## config.mk

```make
export PLATFORM = ihp-sg13g2
export DESIGN_NAME = sb_rx_deserializer_flat
export DESIGN_NICKNAME = d
export VERILOG_FILES = /design/src/rtl/sb_rx_deserializer_pkg.sv /design/src/rtl/sb_rx_deserializer_if.sv /design/src/rtl/sb_rx_deserializer.sv /design/src/flat_wrapper.sv
export SDC_FILE = /design/constraint.sdc
export NUM_CORES = 1
export LEC_CHECK = 0
export ABC_AREA = 1
export BUFFER_PORTS_ARGS = -buffer_cell sg13g2_buf_2
export CORE_MARGIN = 25
export CORE_UTILIZATION = 52
export DETAILED_ROUTE_END_ITERATION = 16
export PLACE_DENSITY = 0.75
export REMOVE_ABC_BUFFERS = 1
export SLEW_MARGIN = 20
export SYNTH_ARGS = -nofsm -noshare
export SYNTH_HDL_FRONTEND = slang
export SYNTH_SLANG_ARGS = --single-unit
```

## constraint.sdc

```tcl
create_clock -name i_clk -period 3.35 [get_ports i_clk]
set_clock_uncertainty 0.05 [all_clocks]
set_input_delay 0.1675 -clock i_clk [delete_from_list [all_inputs] [get_ports i_clk]]
set_output_delay 0.1675 -clock i_clk [all_outputs]
set_load 0.01 [all_outputs]
```

## src/rtl/sb_rx_deserializer_pkg.sv

```systemverilog
// Shared sideband RX definitions: packet geometry, gap rule and the link-training pattern.
package sb_rx_pkg;

  localparam int SB_PKT_W   = 64;
  localparam int SB_GAP_MIN = 32;
  localparam logic [SB_PKT_W-1:0] SB_PATTERN = 64'hAAAA_AAAA_AAAA_AAAA;

  typedef enum logic [1:0] {
    IDLE  = 2'd0,
    SHIFT = 2'd1,
    GAP   = 2'd2
  } sb_rx_state_e;

endpackage

```

## src/rtl/sb_rx_deserializer_if.sv

```systemverilog
// Serial-in / packet-out bundle between the sideband PHY and the deserializer.
interface sb_rx_deserializer_if #(
  parameter int DATA_W = 64
);
  logic              i_enable;
  logic              i_ser_bit;
  logic              i_ser_bit_valid;
  logic [DATA_W-1:0] o_de_ser_data;
  logic              o_de_ser_valid;
  logic              o_frame_err;
  logic              o_gap_err;

  modport slave (
    input  i_enable, i_ser_bit, i_ser_bit_valid,
    output o_de_ser_data, o_de_ser_valid, o_frame_err, o_gap_err
  );

  modport master (
    output i_enable, i_ser_bit, i_ser_bit_valid,
    input  o_de_ser_data, o_de_ser_valid, o_frame_err, o_gap_err
  );
endinterface

```

## src/rtl/sb_rx_deserializer.sv

```systemverilog
// Frames the gated sideband bit stream into LSB-first packets and flags framing
// (valid dropped mid-packet) and inter-packet gap violations.
module sb_rx_deserializer
  import sb_rx_pkg::*;
#(
  parameter int DATA_W  = SB_PKT_W,
  parameter int GAP_MIN = SB_GAP_MIN
) (
  input  logic                 i_clk,
  input  logic                 i_rst,
  sb_rx_deserializer_if.slave  sb
);

  localparam int CNT_W  = $clog2(DATA_W);
  localparam int GCNT_W = $clog2(GAP_MIN + 1);

  sb_rx_state_e        state_q, state_d;
  logic [CNT_W-1:0]    bit_cnt_q, bit_cnt_d;
  logic [GCNT_W-1:0]   gap_cnt_q, gap_cnt_d;
  logic [DATA_W-1:0]   shift_q, shift_d;
  logic [DATA_W-1:0]   data_q, data_d;
  logic                valid_q, valid_d;
  logic                ferr_q, ferr_d;
  logic                gerr_q, gerr_d;

  // FSM control decoded from state and the incoming UI
  logic load_first, shift_in, complete, gap_inc, clr_cnt;
  logic last_bit, gap_short;

  assign last_bit  = (bit_cnt_q == CNT_W'(DATA_W - 1));
  assign gap_short = (gap_cnt_q < GCNT_W'(GAP_MIN));

  always_ff @(posedge i_clk or posedge i_rst) begin
    if (i_rst) state_q <= IDLE;
    else       state_q <= state_d;
  end

  always_comb begin
    state_d    = state_q;
    load_first = 1'b0;
    shift_in   = 1'b0;
    complete   = 1'b0;
    gap_inc    = 1'b0;
    clr_cnt    = 1'b0;
    ferr_d     = 1'b0;
    gerr_d     = 1'b0;
    if (!sb.i_enable) begin
      state_d = IDLE;
      clr_cnt = 1'b1;
    end else begin
      unique case (state_q)
        IDLE: begin
          if (sb.i_ser_bit_valid) begin
            load_first = 1'b1;
            state_d    = SHIFT;
          end
        end
        SHIFT: begin
          if (sb.i_ser_bit_valid) begin
            shift_in = 1'b1;
            if (last_bit) begin
              complete = 1'b1;
              clr_cnt  = 1'b1;
              state_d  = GAP;
            end
          end else begin
            // Partial packet is abandoned; the next packet need not honour a gap.
            ferr_d  = 1'b1;
            clr_cnt = 1'b1;
            state_d = IDLE;
          end
        end
        GAP: begin
          if (sb.i_ser_bit_valid) begin
            load_first = 1'b1;
            gerr_d     = gap_short;
            state_d    = SHIFT;
          end else begin
            gap_inc = 1'b1;
          end
        end
        default: begin
          state_d = IDLE;
          clr_cnt = 1'b1;
        end
      endcase
    end
  end

  always_comb begin
    shift_d   = shift_q;
    bit_cnt_d = bit_cnt_q;
    gap_cnt_d = gap_cnt_q;
    data_d    = data_q;
    valid_d   = complete;
    if (clr_cnt) begin
      bit_cnt_d = '0;
      gap_cnt_d = '0;
    end
    if (load_first) begin
      shift_d[0] = sb.i_ser_bit;
      bit_cnt_d  = CNT_W'(1);
    end else if (shift_in) begin
      shift_d[bit_cnt_q] = sb.i_ser_bit;
      if (!last_bit) bit_cnt_d = bit_cnt_q + CNT_W'(1);
    end
    // Word is taken straight from the final UI so it is visible one cycle later.
    if (complete) data_d = {sb.i_ser_bit, shift_q[DATA_W-2:0]};
    if (gap_inc && gap_short) gap_cnt_d = gap_cnt_q + GCNT_W'(1);
  end

  always_ff @(posedge i_clk or posedge i_rst) begin
    if (i_rst) begin
      bit_cnt_q <= '0;
      gap_cnt_q <= '0;
      shift_q   <= '0;
      data_q    <= '0;
      valid_q   <= 1'b0;
      ferr_q    <= 1'b0;
      gerr_q    <= 1'b0;
    end else begin
      bit_cnt_q <= bit_cnt_d;
      gap_cnt_q <= gap_cnt_d;
      shift_q   <= shift_d;
      data_q    <= data_d;
      valid_q   <= valid_d;
      ferr_q    <= ferr_d;
      gerr_q    <= gerr_d;
    end
  end

  assign sb.o_de_ser_data  = data_q;
  assign sb.o_de_ser_valid = valid_q;
  assign sb.o_frame_err    = ferr_q;
  assign sb.o_gap_err      = gerr_q;

endmodule
```

## src/flat_wrapper.sv

```systemverilog
// flat-port wrapper written by rule: the top's interface ports become plain ports
module sb_rx_deserializer_flat import sb_rx_pkg::*;
#(
  parameter int DATA_W  = SB_PKT_W,
  parameter int GAP_MIN = SB_GAP_MIN
)
  (i_clk, i_rst, sb_i_enable, sb_i_ser_bit, sb_i_ser_bit_valid, sb_o_de_ser_data, sb_o_de_ser_valid, sb_o_frame_err, sb_o_gap_err);
  sb_rx_deserializer_if #(.DATA_W(DATA_W)) sb_i ();
  input  logic i_clk;
  input  logic i_rst;
  input wire logic [$bits(sb_i.i_enable)-1:0] sb_i_enable;
  input wire logic [$bits(sb_i.i_ser_bit)-1:0] sb_i_ser_bit;
  input wire logic [$bits(sb_i.i_ser_bit_valid)-1:0] sb_i_ser_bit_valid;
  output wire logic [$bits(sb_i.o_de_ser_data)-1:0] sb_o_de_ser_data;
  output wire logic [$bits(sb_i.o_de_ser_valid)-1:0] sb_o_de_ser_valid;
  output wire logic [$bits(sb_i.o_frame_err)-1:0] sb_o_frame_err;
  output wire logic [$bits(sb_i.o_gap_err)-1:0] sb_o_gap_err;
  assign sb_i.i_enable = sb_i_enable;
  assign sb_i.i_ser_bit = sb_i_ser_bit;
  assign sb_i.i_ser_bit_valid = sb_i_ser_bit_valid;
  assign sb_o_de_ser_data = sb_i.o_de_ser_data;
  assign sb_o_de_ser_valid = sb_i.o_de_ser_valid;
  assign sb_o_frame_err = sb_i.o_frame_err;
  assign sb_o_gap_err = sb_i.o_gap_err;
  sb_rx_deserializer #(.DATA_W(DATA_W), .GAP_MIN(GAP_MIN)) u_core (.i_clk(i_clk), .i_rst(i_rst), .sb(sb_i));
endmodule
```

### After elaboration in Yosys (flattened, before gate mapping)

Cells that the tools add are included.

| storage, ports and cells | value |
|---|---|
| register bits | 145 |
| output and inout port bits | 67 |
| input port bits | 5 |
| logic and storage cells | 64 |

| cells by class | value |
|---|---|
| add/sub/neg operators | 2 |
| equality and inequality tests | 5 |
| reduce and logical (&&, ||, !) cells | 8 |
| magnitude comparators | 3 |
| muxes and demuxes | 36 |
| bitwise logic cells | 1 |

Operators by type and width:

| operator | number |
|---|---|
| 64-bit bitwise mux | 1 |
| 6-bit 2-to-1 mux | 6 |
| 1-bit 2-to-1 mux | 22 |
| 6-bit by 1-bit adder with 6-bit output (second input constant) | 2 |
| 2-bit 2-to-1 mux | 4 |
| 6-bit by 7-bit < comparator with 1-bit output (second input constant) | 1 |
| 1-bit demux with 6-bit select | 1 |
| 6-bit equality test (second input constant) | 1 |
| 6-bit by 1-bit >= comparator with 1-bit output (second input constant) | 1 |
| 6-bit < comparator (second input constant) | 1 |
| 4-bit by 3-bit inequality test with 1-bit output (second input constant) | 1 |
| 2-bit one-hot mux with 2 select lines | 1 |
| 2-bit AND reduction | 2 |
| 2-bit nonzero test | 2 |
| 3-bit by 2-bit inequality test with 1-bit output (second input constant) | 1 |
| 2-bit by 1-bit equality test with 1-bit output (second input constant) | 1 |
| 2-bit equality test (second input constant) | 1 |
| 1-bit logical AND | 2 |
| 2-bit logical NOT | 1 |
| 1-bit one-hot mux with 2 select lines | 1 |
| 2-bit OR reduction | 1 |
| 1-bit NOT | 1 |

### Depth between registers and ports, before layout

Gate-level depths: netlist (run 1).

| logic depth | value |
|---|---|
| depth after elaboration | 9 |
| depth in mapped cells | 10 |
| depth with buffers taken out | 9 |

### Worst setup path after synthesis (run 1)

OpenSTA, ideal clock, no wires.

| timing | value |
|---|---|
| path kind | register to register |
| start point | register u_core.bit_cnt_q[2] |
| end point | register u_core.data_q[10] (netlist: u_core.sb.o_de_ser_data[10]) |
| path buffers | 3 |
| period minus slack after synthesis | 1.150 ns |
| slack | 2.200 ns |
| arrival | 0.973 ns |
| data required time | 3.173 ns |
| stages on the path, launching flop included | 10 |
| cells stage by stage | dfrbpq_1 > buf_8 > nand2_2 > nor2b_1 > inv_1 > nor2_2 > nand2_2 > buf_4 > buf_4 > o21ai_1 |

| between the ends | value |
|---|---|
| word-level cells in the longest chain between the ends | 5 |

RTL lines:

| item | line | text |
|---|---|---|
| start: declaration | sb_rx_deserializer.sv:18 | `logic [CNT_W-1:0] bit_cnt_q, bit_cnt_d;` |
| start signal: assignment | sb_rx_deserializer.sv:122 | `bit_cnt_q <= bit_cnt_d;` |
| 6-bit equality test | sb_rx_deserializer.sv:30 | `assign last_bit = (bit_cnt_q == CNT_W'(DATA_W - 1));` |
| 1-bit 2-to-1 mux | sb_rx_deserializer.sv:61 | `if (last_bit) begin` |
| 1-bit 2-to-1 mux | sb_rx_deserializer.sv:59 | `if (sb.i_ser_bit_valid) begin` |
| 1-bit 2-to-1 mux | sb_rx_deserializer.sv:51 | `unique case (state_q)` |
| 1-bit 2-to-1 mux | sb_rx_deserializer.sv:47 | `if (!sb.i_enable) begin` |
| end signal: assignment | sb_rx_deserializer.sv:125 | `data_q <= data_d;` |
| end: declaration | sb_rx_deserializer.sv:21 | `logic [DATA_W-1:0] data_q, data_d;` |

Every way passes these cells.
A chain may end at the register's enable or synchronous reset.

### Worst setup path in the final report (run 1)

| timing | value |
|---|---|
| start point | register u_core.bit_cnt_q[3] |
| end point | register u_core.data_q[9] (netlist: u_core.sb.o_de_ser_data[9]) |

The elaborated chain is that of the path after synthesis.

==> results.md, run 1 <==
- Run status: finished, violations left
- Failing checks: fanout limit
- Slew headroom: 85.2%
- GRT Residual Overflow: 0
- Achievable Freq: 542 MHz
- R2R depth: 8
- Min-delay src: sb_i_enable
- Nets: 836
- Cell Pwr Density: 324 mW/mm^2
- Final ANT Viol Nets: 0
- GPL Wtd Cong: 0.505
- Cell Count, Final, Fillers Out: 845
- Hold_ws: 0.102 ns
- WL final: 20800 um
- Max Transition Viols Final: 0
- RSZ-0062 raised after global routing: no
- Ports: 72
- Final TNS setup: 0 ns
- Largest net degree at the start of global routing: 17
- Final setup viols: 0
- YS warnings: 1
- Initial Utilization: 53.9%
- Worst EP arrival: 2.03 ns
- Period minus WS final: 1.84 ns
- Critical-path maximum fanout: 8
- Post-CTS Resized: 0
- DR DRC count: 0
- Die ar.: 0.0392 mm^2
- Routed WL per cell: 24.6 um
- Max-fanout violation count: 1
- Final Hold Viols: 0
- Via Count: 5113
- Share of the synthesized netlist area taken by xor and xnor gates: 0%
- Main combinational cell family by area after synthesis: simple AND/OR/NAND/NOR gates
- Static Leak: 0.557 uW
- Layout fillers: 1018
- Reg-to-Reg Start: u_core.bit_cnt_q[3]$_DFF_PP0_
- Number of global-route vias before repair: 5144
- Hold endpoint: u_core.state_q[0]$_DFFE_PP0P_
- Crit path kind: flop to flop
- # diodes: 0
- Clock Latency Late Sink: 0.37 ns
- Final core utilization: 65.2%
- Worst Setup End Kind: flop
- Inserted Clock Buffers: 49
- CP startpoint kind: flop
- Die width: 198 um
- Max-cap violations: 0
- Starting DRC count in detailed routing: 292
- Worst reg-to-reg setup slack: 1.51 ns
- Initial antenna violation count: 0
- First-pass GRT wire length: 33300 um
- Primary FF master, synth: dfrbpq_1
- Worst-margin pin slew: 0.371 ns
- Hold WC Path Type: input pin to flop
- Sequential element share of the synthesized area: 61.9%
- Count of different cell masters after synthesis: 25
- Worst endpoint required time: 3.54 ns
- Post-CTS setup buffers: 0
- FP Rows: 38
- Synthesis-stage register bit count: 144
- H-tree levels: 5
- Post-synthesis compound-gate area fraction: 11.3%
- Clock sinks: 144
- CTS tree: built
- Share of cells above drive strength 1: 16.6%
- Mux contribution to synthesized area: 0%
- Die Height: 198 um
- CTS Root Cell: buf_8
- Peak VDD IR: 0.00432 V
- Final Cycle Share: 55.0%
- Tap Count: 0
- Placed insts: 777
- Worst reg2reg endpoint: u_core.sb.o_de_ser_data[9]$_DFFE_PP0P_
- WHS Path Cells: 5
- Routed vias/inst: 6.05
- Hpwl dp: 15400 um
- Bufs on Longest Clock Path: 3
- Mean post-synth cell area: 17.0 um^2
- P&R area growth vs syn: 21.1%
- Drt pass-1 iters: 4
- Core area: 0.0212 mm^2
- Gate Count Post-Synth: 670
- Port Buf Inserts: 71
- Post-Syn Area: 0.0114 mm^2
- GRT Overall Usage: 7.23%
- CTS clock-pin slew for the worst setup and hold paths: 0.03 ns
- Post-synthesis simple-gate area fraction: 19.2%
critical path: stages, from the launching register on:
cell and delay, ns:
dfrbpq_1 0.27, inv_1 0.17, nor3_1 0.31, nand2_2 0.19, buf_1 0.17, buf_1 0.15, buf_1 0.15, buf_1 0.15
o21ai_1 0.10
cell usage after synthesis, drive strengths merged, types with 2 or more instances:
master	count	area share [%]
nand2	181	12
dfrbpq	144	62
o21ai	130	10
inv	88	4.2
buf	34	3.4
nand4	32	3.1
nor2	15	1.0
nand3	13	1.0
nor3	11	1.4
a21oi	9	0.72
nor2b	5	0.40
nand2b	2	0.16
power breakdown:
part           switching (uW)  internal [uW]  total [uW]
clock                     606           1430        2030
sequential               8.22           2350        2360
combinational            57.3           21.2        78.5
total                     671           3800        4470
timing repair:
item / 4_1_cts / 5_1_grt
hold buffers: 3 / 0
setup endpoints to repair: 0 / 0
hold endpoints to repair: 6 / 0
final cells by class:
type                            instances  area [um^2]  share of cell area (%)
Clock inverter                         16         87.1                   0.631
Inverter                               88          481                    3.48
Clock buffer                           49         1500                    10.9
Multi-Input combinational cell        404         3480                    25.2
Timing Repair Buffer                  144         1200                    8.70
Sequential cell                       144         7050                    51.1
layer usage:
layer / global-route usage (%) / up-vias / wire length, um
Metal1: - / 2639 / -
Metal2: 19.1 / 2369 / 11600
Metal3: 10.8 / 103 / 8730
Metal4: 0.0226 / 2 / 485
Metal5: 0 / - / 1
worst max path at each step:
stage                                       start                                      end  slack, ns
CTS                 u_core.bit_cnt_q[2]$_DFF_PP0_  u_core.sb.o_de_ser_data[13]$_DFFE_PP0P_       1.51
floorplan                                   i_rst            u_core.bit_cnt_q[0]$_DFF_PP0_       0.47
detailed placement             sb_i_ser_bit_valid  u_core.sb.o_de_ser_data[13]$_DFFE_PP0P_       1.50
global route        u_core.bit_cnt_q[3]$_DFF_PP0_   u_core.sb.o_de_ser_data[9]$_DFFE_PP0P_       1.32
global placement               sb_i_ser_bit_valid  u_core.sb.o_de_ser_data[10]$_DFFE_PP0P_       1.63
finish              u_core.bit_cnt_q[3]$_DFF_PP0_   u_core.sb.o_de_ser_data[9]$_DFFE_PP0P_       1.51
cell families after synthesis:
family,count (synthesis)
and+or+nand+nor,263
buffers and inverters,122
AOI/OAI and AO/OA,141
DFF,144
stage by stage:
step,area [um^2],total power [uW],setup WS (ns)
2_1_floorplan,11000,2440,0.469
3_3_place_gp,12200,2450,1.63
3_5_place_dp,12200,2450,1.50
4_1_cts,13800,4490,1.51
5_1_grt,13800,4590,1.32
6_report,13800,4470,1.51
flip-flops by register name (all words and copies together), names as in the netlist:
register,flops
u_core.bit_cnt_q,6
u_core.sb.o_gap_err,1
u_core.shift_q,63
u_core.state_q,2
u_core.gap_cnt_q,6
u_core.sb.o_de_ser_valid,1
u_core.sb.o_de_ser_data,64
u_core.sb.o_frame_err,1
cell usage in the layout, fill, tap and decap left out, types with 8 or more instances in the layout:
cell / instances
nand3_1: 13
nand2_1: 173
buf_2: 71
dfrbpq_1: 144
buf_16: 16
buf_1: 70
o21ai_1: 130
nand2_2: 8
a21oi_1: 9
nor2_1: 12
nand4_1: 32
nor3_2: 8
inv_1: 103
buf_8: 33
Note: power is estimated with default switching activity, not from simulation.
==> run 2: changes to the inputs <==
--- a/config.mk
+++ b/config.mk
@@ -10,7 +10,7 @@
 export CORE_MARGIN = 25
 export CORE_UTILIZATION = 52
 export DETAILED_ROUTE_END_ITERATION = 16
-export PLACE_DENSITY = 0.75
+export PLACE_DENSITY = 0.78
 export REMOVE_ABC_BUFFERS = 1
 export SLEW_MARGIN = 20
 export SYNTH_ARGS = -nofsm -noshare
==> constraint.sdc (replaced) <==
create_clock -name i_clk -period 1.55 [get_ports i_clk]
set_clock_uncertainty 0.05 [all_clocks]
set_input_delay 0.0775 -clock i_clk [delete_from_list [all_inputs] [get_ports i_clk]]
set_output_delay 0.0775 -clock i_clk [all_outputs]
set_load 0.01 [all_outputs]
==> results.md, run 2 (synthesis results as in run 1) <==
- Share of cells above drive strength 1: 19.2% (+2.6 points)
- Critical Path Sink: u_core.shift_q[13]$_DFFE_PP0P_
- CP startpoint kind: flop
- Comb pwr share: 2.0% (+0.2 points)
- Clock sinks: 144 (unchanged)
- Hold WC Path Type: input pin to flop
- CTS clock-pin slew for the worst setup and hold paths: 0.03 ns (about the same)
- Switching Fraction: 15.2% (+0.15 points)
- Worst endpoint required time: 1.74 ns (-1.80 ns)
- Initial Utilization: 53.9% (unchanged)
- Commonest non-fill, non-tap cell in the layout: nand2_1
- First-pass GRT wire length: 35400 um (+6.4%)
- Core area: 0.0212 mm^2 (unchanged)
- Most frequent cells in the layout: 173 x nand2_1, 144 x dfrbpq_1, 130 x o21ai_1
- Worst EP arrival: 1.66 ns (-0.37 ns)
- Die width: 198 um (unchanged)
- Tap Count: 0 (unchanged)
- Die ar.: 0.0392 mm^2 (unchanged)
- RSZ-0062 raised after global routing: yes
- Clk pwr share: 45.4% (about the same)
- # diodes: 0 (unchanged)
- Metal3 wire length: 8960 um (+2.7%)
- Psw: 1470 uW (+120%)
- Starting DRC count in detailed routing: 316 (+8.2%)
- DR DRC count: 0 (unchanged)
- GRT Residual Overflow: 0 (unchanged)
- Final setup viols: 0 (unchanged)
- Drt pass-1 iters: 4 (unchanged)
- Final TNS setup: 0 ns (unchanged)
- Max Transition Viols Final: 0 (unchanged)
- Port Buf Inserts: 71 (unchanged)
- CTS Root Cell: buf_8
- Clock Latency Late Sink: 0.36 ns (about the same)
- Max-cap violations: 0 (unchanged)
- GPL Wtd Cong: 0.497 (-1.7%)
- H-tree levels: 5 (unchanged)
- CTS tree: built
- Routed vias/inst: 6.08 (+0.43%)
- Worst-margin pin slew: 0.370 ns (-0.000181 ns)
- Final design area excluding fillers: 0.0141 mm^2 (+2.4%)
- Ports: 72 (unchanged)
- Metal2 WL: 12500 um (+7.7%)
- Peak VDD IR: 0.0123 V (+180%)
- Cell Pwr Density: 686 mW/mm^2 (+110%)
- Largest net degree at the start of global routing: 17 (unchanged)
- Static Leak: 0.544 uW (-2.4%)
- Hpwl dp: 15800 um (+2.7%)
- Period minus WS final: 1.46 ns (-0.381 ns)
- Reg power frac: 52.6% (-0.2 points)
- Cell Count, Final, Fillers Out: 869 (+2.8%)
- Achievable Freq: 683 MHz (+26%)
- Crit path kind: flop to flop
- Max-fanout violation count: 1 (unchanged)
- Reg-to-Reg Start: u_core.state_q[1]$_DFFE_PP0P_
- Placed insts: 795 (+2.3%)
- Bufs on Longest Clock Path: 3 (unchanged)
- Die Height: 198 um (unchanged)
- WL final: 22200 um (+6.7%)
- Critical-path maximum fanout: 6 (-2)
- Worst Setup End Kind: flop
- P&R area growth vs syn: 24.0%
- Number of global-route vias before repair: 5398 (+4.9%)
- Max reg flops: 64 (unchanged)
- FP Rows: 38 (unchanged)
- Layout fillers: 971 (-4.6%)
- Final ANT Viol Nets: 0 (unchanged)
- Final Hold Viols: 0 (unchanged)
- Slew headroom: 85.2% (about the same)
- Inserted Clock Buffers: 49 (unchanged)
- Nets: 860 (+2.9%)
- Failing checks: fanout limit
- Worst reg-to-reg setup slack: 0.09 ns (-1.42 ns)
- Routed WL per cell: 25.6 um (+3.8%)
- Run status: finished, violations left
- Placement Cell Area: 0.0124 mm^2 (+2.3%)
- Int Pwr: 8230 uW (+120%)
- Via Count: 5281 (+3.3%)
- Final Cycle Share: 94.4% (+39 points)
- Crit path from: u_core.state_q[1]$_DFFE_PP0P_
- R2R depth: 9 (+1)
- Worst reg2reg endpoint: u_core.shift_q[13]$_DFFE_PP0P_
- GRT Overall Usage: 7.70% (+0.47 points)
- Tot Pwr: 9700 uW (+120%)
- WL Metal4: 747 um (+54%)
- Initial antenna violation count: 0 (unchanged)
- Final core utilization: 66.8% (+1.6 points)
run 2: through the flow:
stage	hold WS, ns	setup WS [ns]
floorplan	0.0889	-1.24
global placement	0.204	0.166
detailed placement	0.201	0.0675
CTS	0.00840	0.0469
global route	0.0246	-0.0159
finish	0.0210	0.0869
run 2: worst min-delay path by stage:
| stage | slack, ns | to | from | depth (start not counted) |
|---|---|---|---|---|
| 6_report | 0.02 | u_core.bit_cnt_q[4]$_DFF_PP0_ | sb_i_enable | 4 |
| 4_1_cts | 0.008 | u_core.bit_cnt_q[4]$_DFF_PP0_ | sb_i_enable | 4 |
| 3_5_place_dp | 0.20 | u_core.sb.o_gap_err$_DFF_PP0_ | u_core.gap_cnt_q[5]$_DFFE_PP0P_ | 1 |
| 3_3_place_gp | 0.20 | u_core.sb.o_gap_err$_DFF_PP0_ | u_core.gap_cnt_q[5]$_DFFE_PP0P_ | 1 |
| 2_1_floorplan | 0.09 | u_core.sb.o_frame_err$_DFF_PP0_ | sb_i_ser_bit_valid | 1 |
| 5_1_grt | 0.02 | u_core.bit_cnt_q[4]$_DFF_PP0_ | sb_i_enable | 4 |
run 2: layout make-up:
type / count / area (um^2) / area share (%)
clock buffers: 49 / 1500 / 10.6
clock inverters: 16 / 87.1 / 0.616
inverters: 88 / 481 / 3.40
multi-input cells: 404 / 3490 / 24.7
flip-flops and latches: 144 / 7050 / 49.9
repair buffers: 168 / 1520 / 10.8
run 2: metal layers:
layer,track usage (%),part of all wire (%),vias up
Metal1,-,-,2701
Metal5,0,0.059,-
Metal4,0.203,3.4,2
Metal2,20.7,56,2437
Metal3,11.0,40,141
run 2: worst max-delay path: stages (launching register included):
cell	delay [ns]
dfrbpq_1	0.19
inv_2	0.05
nand2_2	0.07
nor2_2	0.11
nand2_2	0.12
nor2_1	0.21
buf_1	0.17
buf_1	0.15
nand4_1	0.15
nand2_1	0.06
run 2: power groups by stage:
stage,Clock (uW),Sequential (uW),Combinational [uW]
6_report,4410,5100,193
5_1_grt,4630,5100,212
4_1_cts,4440,5100,188
3_5_place_dp,0,5140,182
3_3_place_gp,0,5140,173
2_1_floorplan,0,5170,99.9
run 2: repair_timing:
item | 4_1_cts | 5_1_grt
setup buffers | 0 | 6
endpoints found under the setup margin | 0 | 77
gates resized for setup | 0 | 4
hold endpoints to repair | 11 | 0
hold buffers | 3 | 0
==> run 3: changes to the inputs <==
--- a/config.mk
+++ b/config.mk
@@ -5,7 +5,6 @@
 export SDC_FILE = /design/constraint.sdc
 export NUM_CORES = 1
 export LEC_CHECK = 0
-export ABC_AREA = 1
 export BUFFER_PORTS_ARGS = -buffer_cell sg13g2_buf_2
 export CORE_MARGIN = 25
 export CORE_UTILIZATION = 52
==> results.md, run 3 <==
- Run status: finished, violations left
- Failing checks: fanout limit
- Initial antenna violation count: 0 (unchanged)
- Static Leak: 0.588 uW (+8.0%)
- Top post-synthesis cells by area: dfrbpq_1 61%, mux2_1 19%, nor2_1 2.8%, buf_16 2.8%, nand2_1 2.5%
- Clk pwr share: 45.4% (about the same)
- Setup WS pre-CTS: 0.141 ns (+0.0732 ns)
- Final Cycle Share: 91.8% (-2.6 points)
- Reg power frac: 52.8% (+0.2 points)
- Number of global-route vias before repair: 4229 (-22%)
- Via Count: 3948 (-25%)
- Cell Count, Final, Fillers Out: 641 (-26%)
- Crit path kind: flop to flop
- Area share of the largest cell type after synthesis: 61.5% (-0.37 points)
- Core area: 0.0212 mm^2 (+0.33%)
- Most frequent cells in the layout: 144 x dfrbpq_1, 121 x mux2_1, 78 x buf_2
- Starting DRC count in detailed routing: 205 (-35%)
- Metal3 wire length: 8460 um (-5.7%)
- FP Rows: 38 (unchanged)
- Cell Pwr Density: 713 mW/mm^2 (+3.9%)
- Share of cells above drive strength 1: 22.6% (+3.4 points)
- Die width: 199 um (+0.22%)
- Final Hold Viols: 0 (unchanged)
- Final ANT Viol Nets: 0 (unchanged)
- Gate Count Post-Synth: 472 (-30%)
- Post-CTS setup buffers: 0 (unchanged)
- Die Height: 199 um (+0.22%)
- Port Buf Inserts: 71 (unchanged)
- Max-cap violations: 0 (unchanged)
- Ports: 72 (unchanged)
- Post-Syn Area: 0.0115 mm^2 (+0.60%)
- Commonest non-fill, non-tap cell in the layout: dfrbpq_1
- WL Metal4: 225 um (-70%)
- GPL Wtd Cong: 0.511 (+3.0%)
- Die ar.: 0.0394 mm^2 (+0.45%)
- Commonest cells post-synth: 144 x dfrbpq_1, 121 x mux2_1, 45 x nor2_1
- Most common cell in the netlist: dfrbpq_1
- Drt pass-1 iters: 5 (+1)
- Sequential element share of the synthesized area: 61.5% (-0.37 points)
- Psw: 1470 uW (-0.26%)
- Critical Path Slowest Stage Cell: nor4_2
- Primary FF master, synth: dfrbpq_1
- Largest net degree at the start of global routing: 17 (unchanged)
- H-tree levels: 5 (unchanged)
- CTS Root Cell: buf_8
- Clock sinks: 144 (unchanged)
- GRT Overall Usage: 6.73% (-0.97 points)
- First-pass GRT wire length: 30100 um (-15%)
- Inserted Clock Buffers: 49 (unchanged)
- Clock Latency Late Sink: 0.37 ns (about the same)
- Hold WC Path Type: input pin to asynchronous set/reset pin
- Int Pwr: 8260 uW (+0.32%)
- Achievable Freq: 703 MHz (+2.8%)
- Worst-margin pin slew: 0.392 ns (+0.0217 ns)
- P&R area growth vs syn: 18.9%
- Nets: 632 (-27%)
- Worst EP arrival: 1.62 ns (-0.04 ns)
- Switching Fraction: 15.1% (-0.074 points)
- Worst path cell trace: nand2b_2 -> buf_1 -> nor4_2 -> nand2_1 -> mux2_1
- Worst setup margin: 0.127 ns (+0.0397 ns)
- Bufs on Longest Clock Path: 3 (unchanged)
- Routed WL per cell: 30.1 um (+18%)
- Slew headroom: 84.4% (-0.87 points)
- Count of different cell masters after synthesis: 36 (+44%)
- Tap Count: 0 (unchanged)
- RSZ-0062 raised after global routing: no
- Post-synth top area cell: dfrbpq_1
- Metal2 WL: 10600 um (-15%)
- Layout fillers: 944 (-2.8%)
- Critical-path maximum fanout: 8 (+2)
- Max reg flops: 64 (unchanged)
- Post-CTS Resized: 0 (unchanged)
- Max-fanout violation count: 1 (unchanged)
- Final setup viols: 0 (unchanged)
- DR DRC count: 0 (unchanged)
- Worst Setup End Kind: flop
- Final core utilization: 64.2% (-2.6 points)
- Period minus WS final: 1.42 ns (-0.0397 ns)
- YS warnings: 1 (unchanged)
- WL final: 19300 um (-13%)
- # diodes: 0 (unchanged)
- Mean post-synth cell area: 24.3 um^2 (+43%)
- Hpwl dp: 13800 um (-12%)
- CP startpoint kind: flop
- CTS clock-pin slew for the worst setup and hold paths: 0.03 ns (about the same)
- Largest stage delay, worst path: 0.36 ns (+0.15 ns)
- Peak VDD IR: 0.0465 V (+280%)
- Routed vias/inst: 6.16 (+1.3%)
- GRT Residual Overflow: 0 (unchanged)
- Synthesis-stage register bit count: 144 (unchanged)
- Max Transition Viols Final: 0 (unchanged)
- CTS Hold Bufs: 4 (+1)
- Worst endpoint required time: 1.74 ns (about the same)
- Initial Utilization: 54.0% (+0.15 points)
- Placed insts: 572 (-28%)
- CTS tree: built
- Comb pwr share: 1.8% (-0.2 points)
run 3: cell count changes after synthesis, moves of 10 or more:
cell	delta
o21ai_1	-120
nand3_1	-10
buf_4	-11
mux2_1	+121
nand4_1	-30
inv_1	-78
nor2_1	+33
nand2_1	-134
run 3: power by group through the flow:
stage | combinational [uW] | clock (uW) | sequential [uW]
5_1_grt | 196 | 4640 | 5130
6_report | 177 | 4420 | 5130
3_3_place_gp | 162 | 0 | 5170
4_1_cts | 177 | 4440 | 5130
2_1_floorplan | 95.3 | 0 | 5190
3_5_place_dp | 168 | 0 | 5170
run 3: critical path, delay by kind of cell, from the launching register on:
kind | cells | cell delay, ns
simple gates | 3 | 0.67
flops | 1 | 0.23
mux | 1 | 0.18
buf+inv | 1 | 0.16
run 3: logic make-up after synthesis:
family | share of synthesized area, %
buffers and inverters | 5.98
AND/OR/NAND/NOR | 9.99
flip-flops | 61.5
AO/OA/AOI/OAI | 2.12
multiplexers | 20.2
XOR/XNOR | 0.253
run 3: area by class of cell:
type	count	area, um^2	area share (%)
Multi-Input combinational cell	285	3730	27.4
Timing Repair Buffer	138	1210	8.89
Sequential cell	144	7050	51.7
Clock buffer	49	1500	11.0
Inverter	9	49.0	0.359
Clock inverter	16	87.1	0.638
run 3: path summary, 6_finish.rpt:
kind | cells past startpoint | slack (ns) | from | end
max | 5 | 0.13 | u_core.state_q[0]$_DFFE_PP0P_ | u_core.shift_q[40]$_DFFE_PP0P_
min | 3 | 0.11 | i_rst | u_core.shift_q[8]$_DFFE_PP0P_
max reg2reg | 5 | 0.13 | u_core.state_q[0]$_DFFE_PP0P_ | u_core.shift_q[40]$_DFFE_PP0P_
min reg2reg | 1 | 0.26 | u_core.sb.o_de_ser_data[28]$_DFFE_PP0P_ | u_core.sb.o_de_ser_data[28]$_DFFE_PP0P_
max in group asynchronous | 5 | 0.90 | i_rst | u_core.shift_q[42]$_DFFE_PP0P_
min in group i_clk | 1 | 0.26 | u_core.sb.o_de_ser_data[28]$_DFFE_PP0P_ | u_core.sb.o_de_ser_data[28]$_DFFE_PP0P_
run 3: metal layers:
layer / vias to the layer above / global-route usage [%] / part of all wire, %
Metal3: 51 / 10.6 / 44
Metal1: 2065 / - / -
Metal4: 0 / 0.0901 / 1.2
Metal5: - / 0 / 0
Metal2: 1832 / 17.0 / 55
run 3: metrics by stage:
| step | instance area, um^2 | hold WS (ns) | setup TNS [ns] | power (uW) |
|---|---|---|---|---|
| floorplan | 10800 | 0.115 | -220.90 | 5290 |
| global placement | 12000 | 0.234 | 0 | 5330 |
| detailed placement | 12000 | 0.243 | 0 | 5340 |
| CTS | 13600 | 0.0885 | 0 | 9750 |
| global route | 13600 | 0.105 | 0 | 9970 |
| finish | 13600 | 0.106 | 0 | 9720 |
